===== src/rtl/dvp_pattern_tx_pkg.sv =====
// Shared types, pattern constants and the RGB444-to-DVP byte packing for the DVP camera emulator.
package dvp_pattern_tx_pkg;

  typedef enum logic [2:0] {
    ST_IDLE,
    ST_VSYNC,
    ST_VBACK,
    ST_ACTIVE,
    ST_VFRONT
  } state_e;

  localparam logic [1:0] MODE_BARS  = 2'd0;
  localparam logic [1:0] MODE_GRAD  = 2'd1;
  localparam logic [1:0] MODE_CHECK = 2'd2;
  localparam logic [1:0] MODE_SOLID = 2'd3;

  // Entry 0 is the leftmost bar.
  localparam logic [7:0][11:0] BAR_TABLE = {
    12'h000, 12'h00F, 12'hF00, 12'hF0F, 12'h0F0, 12'h0FF, 12'hFF0, 12'hFFF
  };

  function automatic logic [7:0] pack_rgb444(input logic [11:0] rgb, input logic odd_byte);
    return odd_byte ? rgb[7:0] : {4'h0, rgb[11:8]};
  endfunction

  function automatic int width_of(input int n);
    return (n > 1) ? $clog2(n) : 1;
  endfunction

  function automatic int max_int(input int a, input int b);
    return (a > b) ? a : b;
  endfunction

endpackage


===== src/rtl/dvp_pattern_gen.sv =====
// Maps (mode, pixel x, line y, solid colour) to a registered 12-bit RGB444 pixel.
module dvp_pattern_gen
  import dvp_pattern_tx_pkg::*;
#(
  parameter int H_ACTIVE   = 640,
  parameter int CHECK_LOG2 = 3,
  parameter int XW         = 10,
  parameter int YW         = 9
) (
  input  logic            i_clk,
  input  logic            i_rst,
  input  logic [1:0]      i_mode,
  input  logic [XW-1:0]   i_x,
  input  logic [YW-1:0]   i_y,
  input  logic [11:0]     i_solid_rgb,
  output logic [11:0]     o_rgb
);

  localparam int XBW = XW + 3;

  logic [XBW-1:0] x_times8;
  logic [7:1]     bar_ge;
  logic [2:0]     bar_idx;
  logic [3:0]     gray;
  logic           x_cell;
  logic           y_cell;
  logic [11:0]    rgb_d;
  logic [11:0]    rgb_q;

  // bar = (x*8)/H_ACTIVE, found as the number of bar edges already passed.
  assign x_times8 = {i_x, 3'b000};
  for (genvar gi = 1; gi < 8; gi++) begin : g_bar_edge
    assign bar_ge[gi] = (x_times8 >= XBW'(gi * H_ACTIVE));
  end

  always_comb begin
    bar_idx = 3'd0;
    for (int k = 1; k < 8; k++) begin
      if (bar_ge[k]) bar_idx = 3'(k);
    end
  end

  assign gray   = 4'(i_x);
  assign x_cell = |((i_x >> CHECK_LOG2) & XW'(1));
  assign y_cell = |((i_y >> CHECK_LOG2) & YW'(1));

  always_comb begin
    rgb_d = i_solid_rgb;
    case (i_mode)
      MODE_BARS:  rgb_d = BAR_TABLE[bar_idx];
      MODE_GRAD:  rgb_d = {gray, gray, gray};
      MODE_CHECK: rgb_d = (x_cell ^ y_cell) ? 12'hFFF : 12'h000;
      default:    rgb_d = i_solid_rgb;
    endcase
  end

  always_ff @(posedge i_clk or posedge i_rst) begin
    if (i_rst) begin
      rgb_q <= 12'h000;
    end else begin
      rgb_q <= rgb_d;
    end
  end

  assign o_rgb = rgb_q;

endmodule


===== src/rtl/dvp_pattern_tx.sv =====
// OV7670-style DVP transmitter: frame timing FSM, pattern generator and registered byte/sync outputs.
module dvp_pattern_tx
  import dvp_pattern_tx_pkg::*;
#(
  parameter int H_ACTIVE      = 640,
  parameter int V_ACTIVE      = 480,
  parameter int H_BLANK       = 288,
  parameter int VSYNC_LINES   = 3,
  parameter int V_BACK_LINES  = 17,
  parameter int V_FRONT_LINES = 10,
  parameter int CHECK_LOG2    = 3
) (
  input  logic        i_clk,
  input  logic        i_rst,
  input  logic        i_enable,
  input  logic [1:0]  i_mode,
  input  logic [11:0] i_solid_rgb,
  output logic [7:0]  o_pix_byte,
  output logic        o_vsync,
  output logic        o_href,
  output logic        o_busy,
  output logic [15:0] o_frame_cnt
);

  localparam int L         = 2 * H_ACTIVE + H_BLANK;
  localparam int MAX_LINES = max_int(max_int(VSYNC_LINES, V_BACK_LINES),
                                     max_int(V_ACTIVE, V_FRONT_LINES));
  localparam int HW        = width_of(L);
  localparam int VW        = width_of(MAX_LINES);
  localparam int XW        = width_of(H_ACTIVE);

  state_e        state_q, state_d;
  logic [HW-1:0] hc_q, hc_d;
  logic [VW-1:0] vc_q, vc_d;
  logic [1:0]    mode_q, mode_d;
  logic [11:0]   solid_q, solid_d;
  logic [VW-1:0] last_vc;
  logic          line_end;
  logic          frame_done;
  logic          relatch;
  logic [XW-1:0] pix_x;
  logic [11:0]   rgb_s1;

  logic          vsync_s1_q, href_s1_q, odd_s1_q, busy_s1_q, done_s1_q;
  logic [7:0]    pix_q;
  logic          vsync_q, href_q, busy_q;
  logic [15:0]   fcnt_q;

  assign line_end = (hc_q == HW'(L - 1));

  always_comb begin
    state_d    = state_q;
    hc_d       = hc_q;
    vc_d       = vc_q;
    mode_d     = mode_q;
    solid_d    = solid_q;
    frame_done = 1'b0;
    relatch    = 1'b0;
    case (state_q)
      ST_VSYNC:  last_vc = VW'(VSYNC_LINES - 1);
      ST_VBACK:  last_vc = VW'(V_BACK_LINES - 1);
      ST_ACTIVE: last_vc = VW'(V_ACTIVE - 1);
      ST_VFRONT: last_vc = VW'(V_FRONT_LINES - 1);
      default:   last_vc = '0;
    endcase
    if (state_q == ST_IDLE) begin
      hc_d = '0;
      vc_d = '0;
      if (i_enable) begin
        relatch = 1'b1;
        state_d = ST_VSYNC;
      end
    end else begin
      hc_d = line_end ? '0 : hc_q + 1'b1;
      if (line_end) begin
        if (vc_q == last_vc) begin
          vc_d = '0;
          case (state_q)
            ST_VSYNC:  state_d = ST_VBACK;
            ST_VBACK:  state_d = ST_ACTIVE;
            ST_ACTIVE: state_d = ST_VFRONT;
            default: begin
              // Back-to-back frames skip IDLE entirely when still enabled.
              frame_done = 1'b1;
              if (i_enable) begin
                relatch = 1'b1;
                state_d = ST_VSYNC;
              end else begin
                state_d = ST_IDLE;
              end
            end
          endcase
        end else begin
          vc_d = vc_q + 1'b1;
        end
      end
    end
    if (relatch) begin
      mode_d  = i_mode;
      solid_d = i_solid_rgb;
    end
  end

  always_ff @(posedge i_clk or posedge i_rst) begin
    if (i_rst) begin
      state_q <= ST_IDLE;
      hc_q    <= '0;
      vc_q    <= '0;
      mode_q  <= MODE_BARS;
      solid_q <= 12'h000;
    end else begin
      state_q <= state_d;
      hc_q    <= hc_d;
      vc_q    <= vc_d;
      mode_q  <= mode_d;
      solid_q <= solid_d;
    end
  end

  assign pix_x = XW'(hc_q >> 1);

  dvp_pattern_gen #(
    .H_ACTIVE   (H_ACTIVE),
    .CHECK_LOG2 (CHECK_LOG2),
    .XW         (XW),
    .YW         (VW)
  ) u_gen (
    .i_clk       (i_clk),
    .i_rst       (i_rst),
    .i_mode      (mode_q),
    .i_x         (pix_x),
    .i_y         (vc_q),
    .i_solid_rgb (solid_q),
    .o_rgb       (rgb_s1)
  );

  // Strobes get the same one-cycle delay as the generator so every output lines up.
  always_ff @(posedge i_clk or posedge i_rst) begin
    if (i_rst) begin
      vsync_s1_q <= 1'b0;
      href_s1_q  <= 1'b0;
      odd_s1_q   <= 1'b0;
      busy_s1_q  <= 1'b0;
      done_s1_q  <= 1'b0;
      pix_q      <= 8'h00;
      vsync_q    <= 1'b0;
      href_q     <= 1'b0;
      busy_q     <= 1'b0;
      fcnt_q     <= 16'h0000;
    end else begin
      vsync_s1_q <= (state_q == ST_VSYNC);
      href_s1_q  <= (state_q == ST_ACTIVE) && (hc_q < HW'(2 * H_ACTIVE));
      odd_s1_q   <= hc_q[0];
      busy_s1_q  <= (state_q != ST_IDLE);
      done_s1_q  <= frame_done;
      pix_q      <= href_s1_q ? pack_rgb444(rgb_s1, odd_s1_q) : 8'h00;
      vsync_q    <= vsync_s1_q;
      href_q     <= href_s1_q;
      busy_q     <= busy_s1_q;
      if (done_s1_q) fcnt_q <= fcnt_q + 16'd1;
    end
  end

  assign o_pix_byte  = pix_q;
  assign o_vsync     = vsync_q;
  assign o_href      = href_q;
  assign o_busy      = busy_q;
  assign o_frame_cnt = fcnt_q;

endmodule

===== config.mk =====
export PLATFORM = asap7
export DESIGN_NAME = dvp_pattern_tx
export DESIGN_NICKNAME = d
export VERILOG_FILES = /design/src/rtl/dvp_pattern_tx_pkg.sv /design/src/rtl/dvp_pattern_gen.sv /design/src/rtl/dvp_pattern_tx.sv
export SDC_FILE = /design/constraint.sdc
export NUM_CORES = 1
export LEC_CHECK = 0
export BUFFER_PORTS_ARGS = -buffer_cell BUFx3_ASAP7_75t_R
export CAP_MARGIN = 15
export CORE_UTILIZATION = 55
export CORNER = WC
export DETAILED_ROUTE_END_ITERATION = 16
export PLACE_DENSITY = 0.76
export SLEW_MARGIN = 25
export SYNTH_ARGS = -nofsm -noshare
export SYNTH_HDL_FRONTEND = slang
export SYNTH_HIERARCHICAL = 1
export SYNTH_MINIMUM_KEEP_SIZE = 0
export SYNTH_SLANG_ARGS = --single-unit

===== constraint.sdc =====
# times in ps, capacitances in fF
create_clock -name i_clk -period 680 [get_ports i_clk]
set_clock_uncertainty 15 [all_clocks]
set_input_delay 102 -clock i_clk [delete_from_list [all_inputs] [get_ports i_clk]]
set_output_delay 102 -clock i_clk [all_outputs]
set_load 2 [all_outputs]

# == Word-level counts from Yosys, hierarchy flattened ==
# Memories as Yosys holds them, arrays and structs flattened.
# Index checks and enable logic that the tools add are counted.
# totals
register_bits,81
mem_bits_ro,96
output_inout_bits,27
wordCells,80
mem_count,1
# op_classes
addsub,3
n_lt_le_gt_ge,9
eq_ne,9
muxes,33
bitwise_logic,1
n_reduce_logical,8
# mem_list
memory,words,word_bits,read_ports,rd_clocked_by_memory_dff,wr,line,text
(name not given),8,12,1,0,0,dvp_pattern_gen.sv:50,MODE_BARS: rgb_d = BAR_TABLE[bar_idx];
# ops
cell,count
$ge A13 B12 Y1 const B,3
$pmux W12 S3,1
$pmux W9 S4,1
$mux W3,10
$mux W9,3
$ge A13 B11 Y1 const B,2
$mux W12,2
$mux W11,2
$add A16 B1 Y16 const B,1
$mux W8,2
$ge A13 B10 Y1 const B,1
$ge A13 B13 Y1 const B,1
$add A11 B1 Y11 const B,1
$eq A11 B11 Y1 const B,1
$lt A11 B11 Y1 const B,1
$mux W1,11
$add A9 B1 Y9 const B,1
$eq A9 B9 Y1,1
$pmux W3 S3,1
$eq A3 B2 Y1 const B,2
$lt A3 B4 Y1 const B,1
$reduce_bool A2 Y1,2
$eq A3 B1 Y1 const B,1
$eq A3 B3 Y1 const B,1
other kinds (10),10

# == Logic depth before layout (Yosys ltp) ==
# Gate-level depths: netlist of the first run.
# depth
word_depth,11
ltp_mapped,8
depth_no_buf,6

# == Cells and area by module ==
# The synthesis of the first run kept the hierarchy.
# by_module_without_submodules
module,instances,cells_per_inst,area_each_um2
dvp_pattern_tx,1,340,49.543
dvp_pattern_gen,1,82,11.474

# == Worst setup path after synthesis of the first run ==
# No wires, ideal clock.
# synth_timing
kind,register to register
from,reg fcnt_q[0] (netlist: o_frame_cnt[0])
to,reg fcnt_q[12] (netlist: o_frame_cnt[12])
setup_ps,38.1
arrival_time_ps,466.2
required_ps,626.9
slack_ps,160.7
path_stages_with_launch,7
n_path_buf,0
cell_sequence,DFFASRHQNx1 > OR5x2 > OR3x1 > OR4x2 > OR3x1 > OR2x2 > XNOR2x1
# synth_via
elab_chain_cells,1
# synth_lines
item,line,text
from (decl),dvp_pattern_tx.sv:47,logic [15:0] fcnt_q;
from (signal assigned),dvp_pattern_tx.sv:160,if (done_s1_q) fcnt_q <= fcnt_q + 16'd1;
$add A16 B1 Y16,dvp_pattern_tx.sv:160,
# No other way between the ends.
# A chain may end at the register's enable or synchronous reset.

# == Worst setup path after layout of the first run ==
# layout_timing
from,reg state_q[2]
to,reg solid_q[5]
# layout_via
elab_chain_cells,6
word_cells_on_any_way,12
# layout_lines
item,line,text
from (decl),dvp_pattern_tx.sv:32,"state_e state_q, state_d;"
from (signal assigned),dvp_pattern_tx.sv:112,state_q <= state_d;
$eq A3 B3 Y1 (tied with other cells),dvp_pattern_tx.sv:59,case (state_q)
$pmux W9 S4 / $reduce_or A3 Y1 (equally long branches),n/a,
$eq A9 B9 Y1 / $mux W1 (equally long branches),"dvp_pattern_tx.sv:76, dvp_pattern_tx.sv:78",
$mux W1,dvp_pattern_tx.sv:76,if (vc_q == last_vc) begin
$mux W1,dvp_pattern_tx.sv:75,if (line_end) begin
$mux W1 (*),dvp_pattern_tx.sv:66,if (state_q == ST_IDLE) begin
to (signal assigned),dvp_pattern_tx.sv:116,solid_q <= solid_d;
to (decl),dvp_pattern_tx.sv:36,"logic [11:0] solid_q, solid_d;"
# Mark *: on every way between the ends. The rest lies on a longest branch, timed or not.

==> impl_metrics.toml, run 1 <==
[power_and_ir_drop]
p_sw_mw = 0.0442
p_per_area_nw_per_um2 = 2100
seqPwrFrac_pct = 49.4
p_sw_share_pct = 29.4
p_leak_nw = 765
p_clk_share_pct = 39.5
internal_power_mw = 0.106
worst_ir_drop_vdd_mv = 1.07
p_total_mw = 0.151
p_comb_share_pct = 11.1

[drt]
vias_per_cell = 6.29
dr.pass1.iters = 4
detail_route.iter0.violations = 91
ant_nets = 0
via_count = 4008
wl_per_cell_um = 1.54
drt_wl_total_um = 978
drc = 0

[yosys]
synth_seq_area_share_pct = 50.3
ys_warn_count = 33
synth_seq_cells = 81
netlist_instances = 422
synth_area_leader_cell = "DFFASRHQNx1"
synth.avg_cell_area_um2 = 0.145
synth_simple_gate_area_share_pct = 19.3
synth-compound-area-share_pct = 17.2
synthAdderAreaFrac_pct = 0
synth_comb_area_leader = "simple AND/OR/NAND/NOR gates"
synth.top_cell.area_share_pct = 50.3
yosys-top-cells-area = "DFFASRHQNx1, INVx1, AO21x1"
synthXorXnorAreaFrac_pct = 4.25
ys_types = 31
synthesis.area_um2 = 61.0

[floorplanning]
die_area_um2 = 157
start_util_pct = 56.8
core_um2 = 107
fp-row-count = 38
boundaryPins = 44
die_x_um = 12.5
dieHeight_um = 12.5

[sta]
finalWorstSetupSlack_ps = 110
worstMarginPinSlew_ps = 195
setup_viol = 0
min_period_ps = 570
max_slew_margin_pct = 39.0
rsz0062_at_grt = "false"
max_freq_ghz = 1.76
period_share_pct = 83.8
slew_violations = 0
hold_slack_ps = 14.6
setup_tns_ps = 0
final-hold-violation-count = 0

[setup_path]
path_cells = "INVx1, OA21x2, OR4x1, AO211x2, OAI21x1, AO21x1"
cpMaxStageDelayCell = "DFFASRHQNx1"
r2r_slack_ps = 110
critPathMaxStageDelay_ps = 144
cp.arrival_ps = 625
timing.rr.start = "state_q[2]"
critPathLaunchType = "flip-flop"
crit_type = "flip-flop to flip-flop"
critical_path.max_fanout = 15
cp.required_ps = 736
crit_path_end_kind = "flip-flop"
reg2regPathDepth = 6
r2r_end = "solid_q[5]"

[placement]
dp_slack_ps = 126
dp.cells = 607
dp_hpwl_um = 740
place.port_buffers = 43
place_area_um2 = 69.3
place_congestion = 0.552

[finish]
area_delta_synth_final_pct = 17.7
fillers = 569
drive_gt1_share_pct = 29.4
nets = 573
fin_area_um2 = 71.8
diodes = 0
instances_no_fill = 637
utilization_pct = 66.8

[clock_tree]
cts_tree = "done"
cts_setup_buffers = 0
cts_root_buf = "BUFx2"
path_clk_slew_ps = 54
cts_resized = 0
htreeDepth = 3
clock_sinks = 81
clk_latency_ps = 99
ctsHoldBuffers = 0
ctsLongestPathBuffers = 2
cts_buffers = 9

[global_route]
m2_usage_pct = 18.0
grt_pass1_vias = 3559
m3_usage_pct = 16.0
top_usage_layer = "M2"
grt_use_total_pct = 8.03
grt_pass1_wl_um = 1620
grt-ovfl-total = 0
grt_max_degree = 43
globalRoutem4Util_pct = 2.50

[flow_run]
cap_viol_max_count = 0

[status]
status = "completed"

[worst_hold_path]
hold_path_class = "input port to async pin"
## state kept, by name (all words and copies together) (netlist names), 2 cells and up
name and flops:
hc_q 11, o_frame_cnt 16, vc_q 9, mode_q 2, o_pix_byte 8, state_q 3
solid_q 12, u_gen/o_rgb 12
## synthesized netlist by cell type
library cell and number:
OR5x2 1, AND4x1 5, INVx1 92, OAI21x1 11, OR5x1 2, NAND2x1 12
AO22x1 4, AO221x1 8, AND2x2 29, NAND3x1 4, TIEHIx1 2, AO21x1 32
AOI221x1 4, OR2x2 17, AO32x1 1, DFFASRHQNx1 81, OR4x2 1, AOI211x1 2
OA21x2 6, XNOR2x2 12, AO211x2 1, XNOR2x1 2, BUFx2 13, OR3x1 19
AO31x2 3, OA211x2 16, XOR2x2 2, OR4x1 10, NOR2x1 8, BUFx6f 3
AND3x1 19
## power by group through the flow
stage | clock [mW] | combinational [mW] | sequential [mW]
floorplan | 0 | 0.0129 | 0.0768
global placement | 0 | 0.0154 | 0.0768
detailed placement | 0 | 0.0155 | 0.0768
CTS | 0.0603 | 0.0155 | 0.0744
global route | 0.0632 | 0.0180 | 0.0745
finish | 0.0594 | 0.0168 | 0.0744
## metal layers
metal,vias to the layer above,part of all wire (%),routed length (um)
M6,0,0,0
M2,2155,35,346
M1,1566,-,-
M7,-,0,0
M5,0,3.2,31
M3,255,50,493
M4,32,11,107
## critical path, delay by kind of cell (launching register included)
family | cells | cell delay (ps)
AO/OA/AOI/OAI | 4 | 258
flip-flops | 1 | 144
buffers and inverters | 1 | 60
AND/OR/NAND/NOR | 1 | 59
## how the worst max path moves through the flow
stage | start | end | slack [ps]
finish | state_q[2] | solid_q[5] | 110
global route | state_q[2] | solid_q[9] | 91
CTS | state_q[2] | solid_q[9] | 116
detailed placement | state_q[2] | solid_q[5] | 126
global placement | state_q[2] | solid_q[7] | 133
floorplan | o_frame_cnt[0] | o_frame_cnt[12] | 161
## cell usage in the layout (no fill, tap or decap), types with 8 or more instances in the layout
master | Yosys | layout
OA211x2 | 16 | 16
INVx1 | 92 | 91
AO21x1 | 32 | 32
AO221x1 | 8 | 8
OR4x1 | 10 | 10
TIEHIx1 | 2 | 81
XNOR2x2 | 12 | 12
BUFx2 | 13 | 29
OR2x2 | 17 | 17
NAND2x1 | 12 | 12
DFFASRHQNx1 | 81 | 81
BUFx3 | 0 | 44
AND3x1 | 19 | 19
AND2x2 | 29 | 29
OAI21x1 | 11 | 11
OR3x1 | 19 | 19
NOR2x1 | 8 | 8
## logic make-up after synthesis
group / count (synthesis)
other: 2
AO/OA/AOI/OAI: 88
XOR/XNOR: 16
flip-flops: 81
AND/OR/NAND/NOR: 127
buffers and inverters: 108
## final cells by class
cell class / count / area, um^2 / area share (%)
clock inverter: 1 / 0.0875 / 0.122
tie: 81 / 3.54 / 4.94
timing repair buffer: 60 / 5.02 / 6.99
multi-input combinational: 231 / 24.8 / 34.6
sequential: 81 / 30.7 / 42.8
inverter: 92 / 4.05 / 5.65
clock buffer: 15 / 1.36 / 1.89
tap: 76 / 2.22 / 3.09
Note: power is estimated with default switching activity, not from simulation.
==> run 2, diff against run 1 <==
- clock period: 680 -> 580 ps (I/O delays scaled with it)
==> run 2 against run 1 <==
Against the previous run: utilization is 0.62 points higher; clock power increased by 5.4%; hold slack lost 1.1 ps; cell area grew 0.93%; non-clock buffer count up 12; sequential share of layout area down 0.40 points; critical endpoint is now o_frame_cnt[12]; global-route usage about the same; sequential cell count unchanged; worst setup slack got worse by 77 ps; critical path type unchanged; first-iteration DRC count increased by 58%; final cell count up 1.7%.
==> impl_metrics.toml, run 2 (same netlist as run 1, synthesis figures left out) <==
[status]
status = "completed"

[setup_path]
crit_family = "simple AND/OR/NAND/NOR gates"
crit_type = "flip-flop to flip-flop"
critPathMaxStageDelay_ps = 124
cpMaxStageDelayCell = "DFFASRHQNx1"
path_cells = "OR5x2, OR3x1, OR4x2, OR3x1, OR2x2, XNOR2x1"
cp.required_ps = 635
crit_cells = 6
cp.arrival_ps = 602
critical_path.max_fanout = 5
worst_path_most_repeated_cell = "OR3x1"
reg2regPathDepth = 6
crit_path_end_kind = "flip-flop"
critical_path_buf_inv_count = 0
critPathLaunchType = "flip-flop"

[finish]
area_delta_synth_final_pct = 18.8
fillers = 567
final_common_cell = "INVx1"
regArea_um2 = 30.7
largest_reg_flops = 16
diodes = 0
fin_area_um2 = 72.5
multi_input_area_um2 = 24.8
nets = 585
drive_gt1_share_pct = 30.8
layout_common_cells = "INVx1, DFFASRHQNx1, TIEHIx1"

[drt]
wl_per_cell_um = 1.50
wl_m4_um = 92
top_layer = "M5"
detail_route.iter0.violations = 144
vias_per_cell = 6.15
via_count = 3987
dr.pass1.iters = 4
drt-m2-wl_um = 365
routed-wl-m3_um = 479
drc = 0
ant_nets = 0
drt_wl_total_um = 972

[clock_tree]
path_clk_slew_ps = 65
cts_buffers = 9
ctsLongestPathBuffers = 2
cts_setup_buffers = 0
cts_root_buf = "BUFx2"
clock_sinks = 81
htreeDepth = 3
cts_resized = 0
clk_latency_ps = 102
cts_tree = "done"

[power_and_ir_drop]
worst_ir_drop_vdd_mv = 1.32
p_leak_nw = 781
p_per_area_nw_per_um2 = 2340

[sta]
setup_viol = 0
min_period_ps = 547
final-hold-violation-count = 0
max_slew_margin_pct = 36.8
period_share_pct = 94.3
max_freq_ghz = 1.83
worstMarginPinSlew_ps = 202
setup_tns_ps = 0
rsz0062_at_grt = "false"
slew_violations = 0

[global_route]
grt_pass1_vias = 3717
grt_use_total_pct = 8.08
grt_pass1_wl_um = 1630
grt-ovfl-total = 0
grt_max_degree = 45

[floorplanning]
fp-row-count = 38
boundaryPins = 44
start_util_pct = 56.8
core_um2 = 107
die_x_um = 12.5
dieHeight_um = 12.5
die_area_um2 = 157

[placement]
dp_hpwl_um = 730
place_congestion = 0.537
place.port_buffers = 43
place_area_um2 = 70.2

[flow_run]
cap_viol_max_count = 0

[worst_hold_path]
holdPathStages = 3
hold_path_class = "input port to flip-flop"
## run 2: changes by cell type in the layout (fill, tap and decap cells not counted)
cell / previous run / this run
BUFx10: 2 / 0
BUFx2: 29 / 36
BUFx5: 0 / 1
INVx3: 1 / 4
INVx6: 0 / 2
## run 2: area by class of cell
cell class / instances / area share [%]
Inverter: 92 / 5.59
Multi-Input combinational cell: 231 / 34.2
Clock buffer: 9 / 0.905
Clock inverter: 6 / 0.744
Sequential cell: 81 / 42.4
Timing Repair Buffer: 72 / 8.19
Tie cell: 81 / 4.89
Tap cell: 76 / 3.06
## run 2: per-stage QoR
step / worst slack, ps / instances / power, mW / hold slack (ps) / util, %
finish: 33.1 / 648 / 0.169 / 13.4 / 67.4
global route: 18.0 / 648 / 0.177 / 1.06 / 67.4
CTS: 32.7 / 648 / 0.171 / 9.26 / 67.4
detailed placement: 48.6 / 618 / 0.108 / 53.2 / 65.3
global placement: 57.2 / 618 / 0.108 / 52.7 / 65.3
floorplan: 60.7 / 501 / 0.105 / 52.2 / -
## run 2: worst paths after layout
kind / start / to / slack [ps]
min reg2reg: busy_s1_q / o_busy / 46
max: done_s1_q / o_frame_cnt[12] / 33
min: i_mode[1] / mode_q[1] / 13
max reg2reg: done_s1_q / o_frame_cnt[12] / 33
max in group asynchronous: i_rst / hc_q[9] / 353
min in group asynchronous: i_rst / u_gen/o_rgb[7] / 20
## run 2: power breakdown
group | internal (mW) | switching, mW
clock network | 0.0171 | 0.0455
registers | 0.0863 | 0.000756
logic | 0.00831 | 0.0107
## run 2: layer usage
layer	vias up	GRT usage, %
M1	1591	-
M2	2159	18.0
M3	201	16.6
M4	36	2.01
M5	0	3.10
M6	0	0
M7	-	0
## run 2: what timing repair did
item                       4_1_cts  5_1_grt
setup endpoints to repair        0        0
hold endpoints to repair        26        0
hold buffers                    15        0
## run 2: worst reg2reg max path: stages (launching register included)
cell	delay [ps]
DFFASRHQNx1	124
OR5x2	96
OR3x1	69
OR4x2	91
OR3x1	60
OR2x2	43
XNOR2x1	18
==> run 3, diff against run 2 <==
- BUFFER_PORTS_ARGS: -buffer_cell BUFx3_ASAP7_75t_R -> -buffer_cell BUFx4_ASAP7_75t_R
==> run 3 against run 2 <==
Against the previous run: worst setup slack improved by 4.8 ps; clock power rose by 14%; critical endpoint is now o_frame_cnt[15]; global-route usage fell by 0.21 points; cell area rose by 1.0%; sequential power barely moved; final cell count fell by 0.15%; highest routed layer unchanged; die area did not move; hold slack got worse by 2.2 ps; largest power group unchanged; routed wire length rose by 0.21%.
==> impl_metrics.toml, run 3 (same netlist as run 1, synthesis figures left out) <==
[status]
status = "completed"

[floorplanning]
fp-row-count = 38
dieHeight_um = 12.5
die_area_um2 = 157
die_x_um = 12.5
start_util_pct = 56.8
boundaryPins = 44
core_um2 = 107

[setup_path]
critical_path.max_fanout = 5
cp.arrival_ps = 597
crit_family = "simple AND/OR/NAND/NOR gates"
crit_path_start = "done_s1_q"
path_cells = "OR5x2, OR3x1, OR4x2, OR3x1, OR2x2, XNOR2x1"
cpMaxStageDelayCell = "DFFASRHQNx1"
crit_path_end_kind = "flip-flop"
critPathMaxStageDelay_ps = 123
crit_type = "flip-flop to flip-flop"
critPathLaunchType = "flip-flop"
critical_path_buf_inv_count = 0
cp.required_ps = 635
timing.rr.start = "done_s1_q"
worst_path_most_repeated_cell = "OR3x1"

[sta]
rsz0062_at_grt = "false"
min_period_ps = 542
worstMarginPinSlew_ps = 208
max_slew_margin_pct = 35.0
max_freq_ghz = 1.84
final-hold-violation-count = 0
hold_slack_ps = 11.2
period_share_pct = 93.5
setup_tns_ps = 0
setup_viol = 0
slew_violations = 0

[clock_tree]
clk_latency_ps = 100
cts_resized = 0
cts_root_buf = "BUFx2"
cts_tree = "done"
ctsHoldBuffers = 0
cts_setup_buffers = 0
cts_buffers = 9
clock_sinks = 81
htreeDepth = 3
path_clk_slew_ps = 60
ctsLongestPathBuffers = 2

[placement]
place_congestion = 0.534
dp_hpwl_um = 726
place.port_buffers = 43

[global_route]
grt_pass1_wl_um = 1600
grt_max_degree = 45
grt-ovfl-total = 0
grt_use_total_pct = 7.86
grt_pass1_vias = 3539

[finish]
layout_common_cells = "INVx1, DFFASRHQNx1, TIEHIx1"
final_common_cell = "INVx1"
nets = 583
drive_gt1_share_pct = 30.6
utilization_pct = 68.1
fillers = 530
area_delta_synth_final_pct = 20.0
largest_reg_flops = 16
diodes = 0

[drt]
detail_route.iter0.violations = 73
dr.pass1.iters = 3
drt_wl_total_um = 974
ant_nets = 0
via_count = 4038
drc = 0
wl_per_cell_um = 1.51
vias_per_cell = 6.24

[power_and_ir_drop]
p_per_area_nw_per_um2 = 2440
worst_ir_drop_vdd_mv = 1.49
p_total_mw = 0.178
p_leak_nw = 806

[flow_run]
cap_viol_max_count = 0

[worst_hold_path]
hold_path_class = "input port to async pin"
[run 3: changes by cell type in the layout (fill, tap and decap cells not counted), sizes merged]
cell,before,now
INV,98,95
BUF,81,83
[run 3: layout make-up]
class                   instances  area [um^2]  area share [%]
clock buffers                  13         1.18            1.61
clock inverters                 3        0.277           0.378
inverters                      92         4.05            5.54
multi-input cells             231         24.8            33.9
flip-flops and latches         81         30.7            41.9
well taps                      76         2.22            3.03
tie cells                      81         3.54            4.84
repair buffers                 70         6.42            8.76
[run 3: final timing paths]
kind | depth (start not counted) | slack [ps] | endpoint
worst min register to register | 1 | 45 | o_vsync
worst min-delay path | 2 | 11 | u_gen/o_rgb[8]
max in group asynchronous | 3 | 379 | mode_q[1]
worst max register to register | 6 | 38 | o_frame_cnt[15]
min in group i_clk | 3 | 29 | solid_q[9]
worst max-delay path | 6 | 38 | o_frame_cnt[15]
[run 3: metal layers]
metal  wire length, um  track usage [%]
M7                   0                0
M6                   0                0
M5                  23             1.86
M4                  98             2.81
M3                 489             15.8
M2                 362             18.3
[run 3: per-stage QoR]
step | area [um^2] | setup WS, ps | std cells
floorplan | 64.5 | 60.7 | 501
CTS | 72.2 | 36.8 | 633
global route | 73.2 | 22.1 | 647
global placement | 70.7 | 52.1 | 617
detailed placement | 70.7 | 48.9 | 617
finish | 73.2 | 37.9 | 647
[run 3: report_power, final]
part	internal [mW]	switching, mW	leakage (nW)
registers	0.0862	0.000738	172
clock network	0.0276	0.0435	22.5
logic	0.00861	0.0108	612
